`src/rtl/pipe_ctrl_pkg.sv`:
```
// -----------------------------------------------------------------------------
// pipe_ctrl_pkg
//  Shared definitions for the IF/ID sequencing logic:
//   - the opcodes that read rs1/rs2 (OP_R, OP_IMM, OP_LD, OP_SD, OP_BEQ)
//   - the NOP encoding that IF/ID loads on a flush (addi x0,x0,0)
//   - the hazard controller state enum
//   - helpers that decide which source registers an opcode reads
// -----------------------------------------------------------------------------
package pipe_ctrl_pkg;

    localparam logic [6:0] OP_R   = 7'b0110011;
    localparam logic [6:0] OP_IMM = 7'b0010011;
    localparam logic [6:0] OP_LD  = 7'b0000011;
    localparam logic [6:0] OP_SD  = 7'b0100011;
    localparam logic [6:0] OP_BEQ = 7'b1100011;

    localparam logic [31:0] NOP_INSTR = 32'h00000013;

    typedef enum logic [1:0] {
        HS_RUN        = 2'd0,
        HS_LOAD_STALL = 2'd1
    } hazard_state_t;

    // rs2 is a real register read only for R-type, stores and branches;
    // for I-type formats those bits are immediate and must not match.
    function automatic logic uses_rs2(input logic [6:0] opcode);
        return (opcode == OP_R) || (opcode == OP_SD) || (opcode == OP_BEQ);
    endfunction

    function automatic logic uses_rs1(input logic [6:0] opcode);
        return uses_rs2(opcode) || (opcode == OP_IMM) || (opcode == OP_LD);
    endfunction

endpackage

```
`src/rtl/load_use_detect.sv`:
```
// -----------------------------------------------------------------------------
// load_use_detect
//  Purely combinational load-use hazard detector.
//  Ports:
//   ifid_opcode   in  7  opcode of the instruction in IF/ID
//   ifid_rs1      in  5  rs1 field of the IF/ID instruction
//   ifid_rs2      in  5  rs2 field of the IF/ID instruction
//   idex_mem_read in  1  ID/EX instruction is a load
//   idex_rd       in  5  destination register of the ID/EX instruction
//   hz            out 1  IF/ID instruction reads the register being loaded
// -----------------------------------------------------------------------------
module load_use_detect
    import pipe_ctrl_pkg::*;
(
    input  logic [6:0] ifid_opcode,
    input  logic [4:0] ifid_rs1,
    input  logic [4:0] ifid_rs2,
    input  logic       idex_mem_read,
    input  logic [4:0] idex_rd,
    output logic       hz
);

    logic use_rs1;
    logic use_rs2;
    logic match_rs1;
    logic match_rs2;

    assign use_rs1   = uses_rs1(ifid_opcode);
    assign use_rs2   = uses_rs2(ifid_opcode);
    assign match_rs1 = use_rs1 && (idex_rd == ifid_rs1);
    assign match_rs2 = use_rs2 && (idex_rd == ifid_rs2);

    // x0 is hardwired to zero, so a load into it never creates a dependency.
    assign hz = idex_mem_read && (idex_rd != 5'd0) && (match_rs1 || match_rs2);

endmodule

```
`src/rtl/ifid_hazard_ctrl.sv`:
```
// -----------------------------------------------------------------------------
// ifid_hazard_ctrl
//  Sequencing controller for the PC and IF/ID register. Stalls PC and IF/ID
//  for LOAD_LAT cycles on a load-use hazard while bubbling ID/EX, and flushes
//  IF/ID when a taken branch resolves in EX. Keeps saturating counters of
//  stalled and flushed cycles.
//  Parameters:
//   LOAD_LAT  stall cycles per load-use hazard (>=1)
//   CNT_W     width of the performance counters
//  Ports:
//   clk, reset        clock, async active-high reset
//   ifid_opcode/rs1/rs2, idex_mem_read, idex_rd   hazard detection inputs
//   ex_branch_taken   taken branch resolved in EX this cycle
//   pc_write          PC may update
//   ifid_write        IF/ID captures a new instruction
//   ifid_flush        IF/ID loads a NOP at the next edge
//   idex_bubble       ID/EX control fields are zeroed at the next edge
//   pc_src_branch     PC mux selects the branch target
//   hazard_state      0 RUN, 1 LOAD_STALL
//   stall_count       cycles with pc_write low (saturating)
//   flush_count       cycles with ifid_flush high (saturating)
// -----------------------------------------------------------------------------
module ifid_hazard_ctrl
    import pipe_ctrl_pkg::*;
#(
    parameter int LOAD_LAT = 1,
    parameter int CNT_W    = 16
) (
    input  logic             clk,
    input  logic             reset,
    input  logic [6:0]       ifid_opcode,
    input  logic [4:0]       ifid_rs1,
    input  logic [4:0]       ifid_rs2,
    input  logic             idex_mem_read,
    input  logic [4:0]       idex_rd,
    input  logic             ex_branch_taken,
    output logic             pc_write,
    output logic             ifid_write,
    output logic             ifid_flush,
    output logic             idex_bubble,
    output logic             pc_src_branch,
    output logic [1:0]       hazard_state,
    output logic [CNT_W-1:0] stall_count,
    output logic [CNT_W-1:0] flush_count
);

    localparam int REM_W = $clog2(LOAD_LAT) + 1;

    hazard_state_t    state_reg;
    hazard_state_t    state_next;
    logic [REM_W-1:0] rem_reg;
    logic [REM_W-1:0] rem_next;
    logic [CNT_W-1:0] stall_count_reg;
    logic [CNT_W-1:0] flush_count_reg;
    logic             hz;
    logic             stall_now;
    logic             flush_now;

    load_use_detect u_detect (
        .ifid_opcode   (ifid_opcode),
        .ifid_rs1      (ifid_rs1),
        .ifid_rs2      (ifid_rs2),
        .idex_mem_read (idex_mem_read),
        .idex_rd       (idex_rd),
        .hz            (hz)
    );

    always_comb begin
        pc_write      = 1'b1;
        ifid_write    = 1'b1;
        ifid_flush    = 1'b0;
        idex_bubble   = 1'b0;
        pc_src_branch = 1'b0;
        stall_now     = 1'b0;
        flush_now     = 1'b0;
        state_next    = state_reg;
        rem_next      = rem_reg;

        if (ex_branch_taken) begin
            // A taken branch squashes both the fetched instruction and
            // whatever is waiting in ID, so any pending load stall is moot.
            pc_src_branch = 1'b1;
            ifid_flush    = 1'b1;
            idex_bubble   = 1'b1;
            flush_now     = 1'b1;
            state_next    = HS_RUN;
            rem_next      = '0;
        end else if (state_reg == HS_LOAD_STALL) begin
            // hz is not re-checked here: the load is already past ID/EX.
            pc_write    = 1'b0;
            ifid_write  = 1'b0;
            idex_bubble = 1'b1;
            stall_now   = 1'b1;
            rem_next    = rem_reg - REM_W'(1);
            if (rem_reg == REM_W'(1)) begin
                state_next = HS_RUN;
            end
        end else if (hz) begin
            pc_write    = 1'b0;
            ifid_write  = 1'b0;
            idex_bubble = 1'b1;
            stall_now   = 1'b1;
            if (LOAD_LAT > 1) begin
                state_next = HS_LOAD_STALL;
                rem_next   = REM_W'(LOAD_LAT - 1);
            end
        end

        // Held in reset the pipeline is frozen and filled with NOPs/bubbles.
        if (reset) begin
            pc_write      = 1'b0;
            ifid_write    = 1'b0;
            ifid_flush    = 1'b1;
            idex_bubble   = 1'b1;
            pc_src_branch = 1'b0;
        end
    end

    always_ff @(posedge clk or posedge reset) begin
        if (reset) begin
            state_reg       <= HS_RUN;
            rem_reg         <= '0;
            stall_count_reg <= '0;
            flush_count_reg <= '0;
        end else begin
            state_reg <= state_next;
            rem_reg   <= rem_next;
            if (stall_now && (stall_count_reg != {CNT_W{1'b1}})) begin
                stall_count_reg <= stall_count_reg + CNT_W'(1);
            end
            if (flush_now && (flush_count_reg != {CNT_W{1'b1}})) begin
                flush_count_reg <= flush_count_reg + CNT_W'(1);
            end
        end
    end

    assign hazard_state = state_reg;
    assign stall_count  = stall_count_reg;
    assign flush_count  = flush_count_reg;

endmodule

```
`config.mk`:
```
export PLATFORM = ihp-sg13g2
export DESIGN_NAME = ifid_hazard_ctrl
export DESIGN_NICKNAME = d
export VERILOG_FILES = /design/src/rtl/pipe_ctrl_pkg.sv /design/src/rtl/load_use_detect.sv /design/src/rtl/ifid_hazard_ctrl.sv
export SDC_FILE = /design/constraint.sdc
export NUM_CORES = 1
export LEC_CHECK = 0
export BUFFER_PORTS_ARGS = -buffer_cell sg13g2_buf_2
export CAP_MARGIN = 20
export CORE_AREA = 22 22 103 106
export CTS_BUF_LIST = sg13g2_buf_4
export DETAILED_ROUTE_END_ITERATION = 10
export DIE_AREA = 0 0 125 128
export PLACE_DENSITY = 0.82
export SLEW_MARGIN = 0
export SYNTH_ARGS = -nofsm -noshare
export SYNTH_HDL_FRONTEND = slang
export SYNTH_SLANG_ARGS = --single-unit
export TNS_END_PERCENT = 30
```
`constraint.sdc`:
```
create_clock -name clk -period 1.5 [get_ports clk]
set_input_delay 0.075 -clock clk [delete_from_list [all_inputs] [get_ports clk]]
set_output_delay 0.075 -clock clk [all_outputs]
set_load 0.02 [all_outputs]
```
==> metrics.txt, run 1 <==
TritonCTS clock tree done; total global routing track utilization 0.05727; worst max-slew margin expressed relative to the limit 0.8657; CTS sink cnt 32; Max Fclk 735.4 MHz; core outline area 6706 sq um; first-pass GRT wire length 9943 um; Cells after DPL 251; setup repair after global routing missed its margin no; total of max-cap violations 0; Net Sw Frac 0.1952; post-layout total power 1.979 mW; Metal3 routed WL 2430 um; area of placed instances 3749 sq um; power share of the sequential group 0.663; count of boundary I/O pins 65; top routing layer in use Metal4; standard-cell row count 22; H-tree depth 3; maximum vdd drop 0.005410 V; average footprint of a synthesized cell 17.08 sq um; Fin Setup TNS 0 ns; cell count of the worst reg-to-reg path 7; TritonRoute pass-1 iters 4; switching power of the nets 0.3863 mW; Setup-failing EPs final 0; Antenna Diode Count 0; port buffer count 62; total vias in the final route 1,515; layout cell share with drive strength beyond 1 0.2824; highest net fanout along the worst path 6; root cell of the clock tree sg13g2_buf_4; overall die width 125 um; Critical Path Start Type flip-flop; Pwr per Cell Area 507.2 nW/um^2; Routed wire per std cell 24.30 um; number of tap cells inserted 0; count of state elements after synthesis 32; Routability Congestion 0.5101; number of buffers created by CTS 9; worst hold margin 0.1920 ns; library cells used by synthesis 27; effective utilization at floorplan 0.4713; pin count of the biggest net entering global routing 9; Synthesis Warnings 1; required time of the worst setup path 1.59 ns; leakage power total 193.4 nW; area of the die 16,000 sq um; number of hold-repair buffers added at the cts stage 0; Cells after Synth 185; crit path capture type flip-flop; final critical path time including I/O delays and setup 1.360 ns; DRC Markers 0; area added between synthesis and finish 23.42%; Cell Area, Synth 3161 sq um; number of DRC markers in iteration 0 95; pins over their fanout limit 0; insertion delay to the later sink of the worst-skew pair 0.21 ns; minimum setup slack after placement 0.08754 ns; measured slew at the worst slew-check pin 0.3368 ns; Die Y 128 um; Nets 290; count of instances resized after the clock tree is built 0; Layout fillers 369; hpwl dp 5243 um; register area share after synthesis 0.4960; via count of the first global-routing pass 1,513; count of endpoints failing hold in the final timing report 0; outcome completed; period utilisation layout 0.9066; Internal Dissipation 1.592 mW; Max Clock Skew 0.003085 ns; Routed Metal4 length 68 um; critical path class flip-flop to flip-flop; post-CTS setup-driven buffer insertion count 0; initial antenna violation count 0; setup slack after layout 0.1402 ns; via density per instance 5.782; Clk network pwr share 0.203; post-route standard cell area excluding fillers 3901 sq um; Routed Metal2 length 3868 um; Clock Tree Buf Depth 2; data arrival time of the critical path 1.45 ns; Core Util, Final 0.5817; reg2reg setup slack 0.14 ns; Finished Layout Cells 262; Antenna Violating Nets Remaining 0; Total Routed Length 6367 um; classification of the worst-slack hold path input pin to asynchronous set/reset pin; share of total power in combinational logic 0.134; overflow left after global routing 0; fin. max-slew vios 0; clock transition at the register clock pins on the worst setup and hold paths after CTS 0.04 ns
## layout by cell type (no fill, tap or decap), types with 2 or more instances in the layout
| master | Yosys | layout |
|---|---|---|
| sg13g2_and2_1 | 3 | 3 |
| sg13g2_buf_1 | 5 | 11 |
| sg13g2_nand2b_1 | 2 | 2 |
| sg13g2_and3_1 | 2 | 2 |
| sg13g2_or2_1 | 3 | 3 |
| sg13g2_xnor2_1 | 6 | 6 |
| sg13g2_nor2_1 | 16 | 16 |
| sg13g2_nor3_1 | 4 | 4 |
| sg13g2_buf_2 | 3 | 63 |
| sg13g2_nand3_1 | 10 | 10 |
| sg13g2_nor4_1 | 18 | 18 |
| sg13g2_nand2_1 | 15 | 15 |
| sg13g2_and4_1 | 4 | 4 |
| sg13g2_xor2_1 | 22 | 22 |
| sg13g2_dfrbpq_1 | 32 | 32 |
| sg13g2_a21o_1 | 2 | 2 |
| sg13g2_buf_4 | 0 | 10 |
| sg13g2_mux2_1 | 6 | 6 |
| sg13g2_inv_1 | 9 | 9 |
| sg13g2_a21oi_1 | 9 | 9 |
| sg13g2_tielo | 1 | 2 |
| sg13g2_nand4_1 | 7 | 7 |
## synth_stat cells
cell type,n,share of area
sg13g2_mux2_1,6,0.034
sg13g2_and2_1,3,0.0086
sg13g2_nand3_1,10,0.029
sg13g2_buf_2,3,0.0086
sg13g2_inv_1,9,0.015
sg13g2_dfrbpq_1,32,0.50
sg13g2_a21oi_1,9,0.026
sg13g2_nand2b_1,2,0.0057
sg13g2_nand2_1,15,0.034
sg13g2_and3_1,2,0.0080
sg13g2_or2_1,3,0.0086
sg13g2_nor3_1,4,0.011
sg13g2_a21o_1,2,0.0080
sg13g2_buf_1,5,0.011
sg13g2_nand4_1,7,0.024
sg13g2_nor2_1,16,0.037
sg13g2_a22oi_1,1,0.0034
sg13g2_tielo,1,0.0023
sg13g2_nor4_1,18,0.062
sg13g2_or3_1,1,0.0040
sg13g2_and4_2,1,0.0052
sg13g2_xnor2_1,6,0.028
sg13g2_nor2b_1,1,0.0029
sg13g2_nand3b_1,1,0.0040
sg13g2_o21ai_1,1,0.0029
sg13g2_xor2_1,22,0.10
sg13g2_and4_1,4,0.018
## layout make-up
class,count,area [sq um],area share
Inverter,9,48.99,0.01256
Multi-Input combinational cell,135,1473,0.3777
Clock buffer,9,130.6,0.03349
Tie cell,2,14.52,0.003721
Timing Repair Buffer,75,665.9,0.1707
Sequential cell,32,1568,0.4019
## power groups by stage
stage	Combinational (mW)	Clock, mW	Sequential (mW)
global placement	0.267	0	1.32
detailed placement	0.271	0	1.33
CTS	0.271	0.410	1.31
finish	0.265	0.402	1.31
floorplan	0.108	0	1.36
global route	0.293	0.439	1.32
## critical path, cell delays in order (launching register included)
cell and delay (ns):
sg13g2_dfrbpq_1 0.25, sg13g2_and4_2 0.23, sg13g2_and4_1 0.19, sg13g2_nand4_1 0.12, sg13g2_buf_4 0.12, sg13g2_buf_1 0.07
sg13g2_nor4_1 0.13, sg13g2_xnor2_1 0.12
## logic make-up after synthesis
group,after synthesis,share of synthesized area
compound gates,13,0.04017
flops,32,0.4960
other cells,1,0.002296
buf+inv,17,0.03559
simple gates,88,0.2629
xor+xnor,28,0.1286
mux,6,0.03444
## path summary, 6_finish.rpt
path | start | end
setup / recovery | stall_count[0]$_DFFE_PP0P_ | stall_count[10]$_DFFE_PP0P_
max in group asynchronous | reset | flush_count[7]$_DFFE_PP0P_
setup reg to reg | stall_count[0]$_DFFE_PP0P_ | stall_count[10]$_DFFE_PP0P_
hold / removal | reset | stall_count[10]$_DFFE_PP0P_
min in group clk | ex_branch_taken | flush_count[2]$_DFFE_PP0P_
hold reg to reg | stall_count[9]$_DFFE_PP0P_ | stall_count[9]$_DFFE_PP0P_
## routing by layer
layer   GRT usage  up-vias
Metal2     0.1671      668
Metal3    0.07544       19
Metal1          -      828
Metal5          0        -
Metal4          0        0
Note: power is estimated with default switching activity, not from simulation.
==> run 2: changes to the inputs <==
Settings changed: ABC_AREA set to 1, CORE_AREA 22 22 103 106 to 22 22 109 112, DIE_AREA 0 0 125 128 to 0 0 131 134, PLACE_DENSITY 0.82 to 0.79.
==> run 2 against run 1 <==
Synthesized cell count up 44%. Sequential share of layout area is 7.2 points lower. Die area up 9.7%. Power is 1.7% higher. Clock skew barely moved. Wire length up 28%. Utilization up 5.3 points. Combinational power rose by 23%. Highest routed layer unchanged.
==> metrics.txt, run 2 <==
DRC Markers 0; TritonCTS clock tree done; Antenna Diode Count 0; area added between synthesis and finish 32.35%; number of tap cells inserted 0; insertion delay to the later sink of the worst-skew pair 0.23 ns; pin count of the biggest net entering global routing 9; Clk network pwr share 0.224; overflow left after global routing 0; area of the die 17,550 sq um; Antenna Violating Nets Remaining 0; outcome completed; number of DRC markers in iteration 0 87; Nets 411; total vias in the final route 2,027; H-tree depth 3; area of placed instances 4467 sq um; count of endpoints failing hold in the final timing report 0; pins over their fanout limit 0; overall die width 131 um; first-pass GRT wire length 12,230 um; Internal Dissipation 1.589 mW; hpwl dp 6420 um; worst max-slew margin expressed relative to the limit 0.9091; library cell with the highest instance count after synthesis sg13g2_nand3_1; layout cell share with drive strength beyond 1 0.3128; period utilisation layout 0.9752; share of total power in combinational logic 0.162; total of max-cap violations 0; highest net fanout along the worst path 4; via density per instance 5.197; required time of the worst setup path 1.61 ns; fin. max-slew vios 0; Finished Layout Cells 390; leading register cell type out of synthesis sg13g2_dfrbpq_1; root cell of the clock tree sg13g2_buf_4; via count of the first global-routing pass 2,013; initial antenna violation count 0; Setup-failing EPs final 0; Cells after DPL 362; Clock Tree Buf Depth 2; post-layout total power 2.012 mW; Layout fillers 424; number of hold-repair buffers added at the cts stage 0; final critical path time including I/O delays and setup 1.463 ns; Core Util, Final 0.6349; library cells used by synthesis 22; average footprint of a synthesized cell 13.62 sq um; Max Clock Skew 0.003220 ns; effective utilization at floorplan 0.4797; Net Sw Frac 0.2104; number of buffers created by CTS 9; switching power of the nets 0.4234 mW; port buffer count 62; core outline area 7553 sq um; leakage power total 194.0 nW; Routed wire per std cell 20.90 um; maximum vdd drop 0.003914 V; Die Y 134 um; measured slew at the worst slew-check pin 0.2280 ns; Cell Area, Synth 3623 sq um; count of state elements after synthesis 32; register area share after synthesis 0.4326; Synthesis Warnings 1; data arrival time of the critical path 1.57 ns; Pwr per Cell Area 419.6 nW/um^2; Total Routed Length 8151 um; setup repair after global routing missed its margin yes; classification of the worst-slack hold path input pin to flip-flop; commonest cells after routing, fill and taps aside sg13g2_buf_2 (66), sg13g2_buf_1 (47), sg13g2_inv_1 (40); Critical Path Start Type flip-flop; post-route standard cell area excluding fillers 4795 sq um; CTS sink cnt 32; standard-cell row count 23; total global routing track utilization 0.06291; Cells after Synth 266; ranking of synthesized cells by instance count sg13g2_nand3_1 (38), sg13g2_nand2_1 (36), sg13g2_inv_1 (35); most common cell after layout, fill and taps aside sg13g2_buf_2; crit path capture type flip-flop; power share of the sequential group 0.614; TritonRoute pass-1 iters 4; top cell type by total area after synthesis sg13g2_dfrbpq_1; count of boundary I/O pins 65; Max Fclk 683.6 MHz; Routability Congestion 0.6067; main area contributors after synthesis sg13g2_dfrbpq_1 (43%), sg13g2_nand3_1 (9.5%), sg13g2_nand2_1 (7.2%), sg13g2_nand2_2 (6.6%), sg13g2_inv_1 (5.3%); clock transition at the register clock pins on the worst setup and hold paths after CTS 0.04 ns; critical path class flip-flop to flip-flop; top cell type's share of synthesized area 0.4326
==> run 2: area by class of cell <==
cell class              instances  area [sq um]  share of cell area
repair buffers                119          1063              0.2217
inverters                      36         201.4             0.04200
tie cells                       2         14.52            0.003027
flip-flops and latches         32          1580              0.3295
clock buffers                   9         130.6             0.02724
clock inverters                 7         38.10            0.007946
multi-input cells             185          1767              0.3685
==> run 2: final timing paths <==
path,startpoint,endpoint,slack [ns],depth (start not counted)
min in group asynchronous,reset,stall_count[13]$_DFFE_PP0P_,0.19,2
setup / recovery,flush_count[1]$_DFFE_PP0P_,flush_count[11]$_DFFE_PP0P_,0.04,11
setup reg to reg,flush_count[1]$_DFFE_PP0P_,flush_count[11]$_DFFE_PP0P_,0.04,11
hold / removal,ex_branch_taken,stall_count[15]$_DFFE_PP0P_,0.10,4
hold reg to reg,stall_count[8]$_DFFE_PP0P_,stall_count[8]$_DFFE_PP0P_,0.30,2
max in group asynchronous,reset,stall_count[4]$_DFFE_PP0P_,0.84,4
==> run 2: per-layer routing <==
metal   up-vias  wire (um)  track usage
Metal3       29       3760       0.1060
Metal2      875       4270       0.1505
Metal5        -          0            0
Metal4        0        120     0.001086
Metal1     1123          -            -
==> run 2: logic make-up after synthesis <==
kind of cell | share of synthesized area
simple gates | 0.4066
buf+inv | 0.08563
flops | 0.4326
xor+xnor | 0.04807
compound gates | 0.02504
other cells | 0.002003
==> run 2: timing repair <==
item                                    4_1_cts  5_1_grt
endpoints found under the setup margin       10       31
resized for setup                             1       15
pin swaps                                     5        6
setup buffers                                 1       11
hold endpoints to repair                      0        0
==> run 2: power by group through the flow <==
stage | Sequential [mW] | Combinational (mW) | Clock [mW]
3_5_place_dp | 1.25 | 0.310 | 0
3_3_place_gp | 1.25 | 0.303 | 0
4_1_cts | 1.24 | 0.316 | 0.462
5_1_grt | 1.24 | 0.355 | 0.497
2_1_floorplan | 1.29 | 0.142 | 0
6_report | 1.24 | 0.326 | 0.451
==> run 2: metrics by stage <==
| stage | worst slack [ns] | TNS (ns) | hold WS, ns |
|---|---|---|---|
| floorplan | -0.2782 | -6.004 | 0.2085 |
| global placement | 0.003811 | 0 | 0.2826 |
| detailed placement | 0.006650 | 0 | 0.2881 |
| CTS | 0.001041 | 0 | 0.1002 |
| global route | -0.1206 | -1.754 | 0.1123 |
| finish | 0.03724 | 0 | 0.1044 |
==> run 2: critical path, cell delays in order, from the launching register on <==
cell and delay, ns:
sg13g2_dfrbpq_2 0.19, sg13g2_nand2_2 0.07, sg13g2_nor3_2 0.09, sg13g2_nand4_1 0.16
sg13g2_nor3_2 0.11, sg13g2_nand3_1 0.13, sg13g2_nor3_2 0.11, sg13g2_nand3_1 0.18
sg13g2_nand2_2 0.10, sg13g2_buf_2 0.11, sg13g2_nand2_1 0.07, sg13g2_nand2_1 0.04
==> run 3: changes to the inputs <==
Settings changed: CTS_BUF_LIST sg13g2_buf_4 to sg13g2_buf_2, TNS_END_PERCENT 30 to not set.
==> run 3 against run 2 <==
Critical path depth rose by 1. Sequential power barely moved. Global-route usage barely moved. Fmax fell by 2.5%. Register-to-register slack got worse by 0.04 ns. Cell area fell by 0.57%. Non-clock buffer count fell by 7. Wire length fell by 3.0%. Die area did not move.
==> metrics.txt, run 3 (synthesis gave the netlist of run 2 again) <==
outcome completed; reg2reg setup slack 0.00004 ns; pins over their fanout limit 0; leakage power total 197.5 nW; Clock Tree Buf Depth 2; standard-cell row count 23; insertion delay to the later sink of the worst-skew pair 0.25 ns; count of boundary I/O pins 65; Cells after DPL 356; number of tap cells inserted 0; Max Fclk 666.7 MHz; Critical Path Slowest Stage Cell sg13g2_dfrbpq_1; worst hold path endpoint flush_count[1]$_DFFE_PP0P_; overflow left after global routing 0; total of max-cap violations 0; Max Clock Skew 0.01424 ns; Pwr per Cell Area 412.1 nW/um^2; cell count of the worst reg-to-reg path 12; hpwl dp 6394 um; period utilisation layout 1.000; clock transition at the register clock pins on the worst setup and hold paths after CTS 0.06 ns; crit path capture type flip-flop; min-delay src ex_branch_taken; number of DRC markers in iteration 0 121; area added between synthesis and finish 31.60%; worst max-slew margin expressed relative to the limit 0.9044; cell family contributing the most delay on the critical path simple AND/OR/NAND/NOR gates; Layout fillers 412; Antenna Violating Nets Remaining 0; worst flop-to-flop path endpoint stall_count[9]$_DFFE_PP0P_; layout cell share with drive strength beyond 1 0.3499; commonest cells after routing, fill and taps aside sg13g2_buf_2 (80), sg13g2_buf_1 (39), sg13g2_nand3_1 (38); post-layout total power 1.965 mW; Critical Path Max Stage Delay 0.20 ns; final critical path time including I/O delays and setup 1.500 ns; total global routing track utilization 0.06268; count of endpoints failing hold in the final timing report 0; Die Y 134 um; Total Routed Length 7906 um; crit-path cells inv_2 > nor3_2 > nand4_1 > nor3_2 > nand3_1 > nor2_2 > nand3_1 > buf_4 > buf_4 > nand3_1 > nand2_1 > nand2_1; data arrival time of the critical path 1.63 ns; setup repair after global routing missed its margin yes; number of hold-repair buffers added at the cts stage 0; Routability Congestion 0.5969; Critical Path Start Type flip-flop; number of buffers created by CTS 9; Core Util, Final 0.6313; dominant cell type by count on the critical path sg13g2_nand3_1; critical path class flip-flop to flip-flop; Finished Layout Cells 383; pin count of the biggest net entering global routing 9; count of buffering cells on the critical path with inverters included 3; highest net fanout along the worst path 8; most common cell after layout, fill and taps aside sg13g2_buf_2; Metal3 routed WL 3834 um; worst reg2reg path startpoint stall_count[2]$_DFFE_PP0P_; multi-input gate area in the final layout 1789 sq um; area of the die 17,550 sq um; CTS sink cnt 32; first-pass GRT wire length 12,210 um; root cell of the clock tree sg13g2_buf_2; Routed wire per std cell 20.64 um; Setup-failing EPs final 0; maximum vdd drop 0.006044 V; effective utilization at floorplan 0.4797; via count of the first global-routing pass 2,079; port buffer count 62; fin. max-slew vios 0; Routed Metal4 length 168 um; hold path cells 3; TritonRoute pass-1 iters 4; Routed Metal2 length 3903 um; Antenna Diode Count 0; measured slew at the worst slew-check pin 0.2397 ns; initial antenna violation count 0; via density per instance 5.214; required time of the worst setup path 1.63 ns; total vias in the final route 1,997; classification of the worst-slack hold path input pin to flip-flop; H-tree depth 3; register cell area after layout 1579 sq um; Nets 404; DRC Markers 0; core outline area 7553 sq um; overall die width 131 um; TritonCTS clock tree done
## run 3: through the flow
step | setup WS [ns] | area, sq um | hold WS (ns) | TNS (ns)
after floorplan | -0.2782 | 3696 | 0.2085 | -3.508
after global placement | 0.02801 | 4476 | 0.2825 | 0
after detailed placement | -0.02831 | 4476 | 0.2938 | -0.1705
after CTS | 0.0002588 | 4629 | 0.04386 | 0
after global routing | -0.1271 | 4768 | 0.02354 | -2.352
final | 0.00004063 | 4768 | 0.04352 | 0
## run 3: worst max-delay path by stage
stage	endpoint	cells after the start	startpoint	slack (ns)
6_report	stall_count[9]$_DFFE_PP0P_	12	stall_count[2]$_DFFE_PP0P_	0.00004
5_1_grt	stall_count[11]$_DFFE_PP0P_	12	stall_count[2]$_DFFE_PP0P_	-0.13
4_1_cts	flush_count[3]$_DFFE_PP0P_	11	flush_count[3]$_DFFE_PP0P_	0.0003
3_5_place_dp	stall_count[14]$_DFFE_PP0P_	9	stall_count[1]$_DFFE_PP0P_	-0.03
3_3_place_gp	flush_count[2]$_DFFE_PP0P_	11	flush_count[3]$_DFFE_PP0P_	0.03
2_1_floorplan	flush_count[4]$_DFFE_PP0P_	11	flush_count[0]$_DFFE_PP0P_	-0.28
## run 3: power breakdown
part / internal [mW] / switching (mW) / total (mW)
clock network: 0.206 / 0.205 / 0.411
registers: 1.21 / 0.0206 / 1.23
logic: 0.144 / 0.182 / 0.326
## run 3: final cells by class
type	count	area share
multi-input combinational	185	0.3752
sequential	32	0.3311
timing repair buffer	112	0.2180
inverter	36	0.04224
clock buffer	16	0.03044
tie	2	0.003044
## run 3: timing repair
| item | 4_1_cts | 5_1_grt |
|---|---|---|
| endpoints found under the setup margin | 12 | 30 |
| endpoints found under the hold margin | 0 | 0 |
| setup buffers | 1 | 10 |
| pin swaps | 4 | 17 |
| gates resized for setup | 0 | 14 |
| cloned | 0 | 0 |
## run 3: layer usage
layer,vias to the layer above,global-route usage,part of all wire
Metal1,1108,-,-
Metal2,861,0.1475,0.49
Metal3,28,0.1072,0.48
Metal4,0,0.001358,0.021
Metal5,-,0,0
## run 3: worst min-delay path, stage by stage
cell and delay (ns):
sg13g2_buf_2 0.09, sg13g2_nand3_1 0.06, sg13g2_nand2_2 0.04
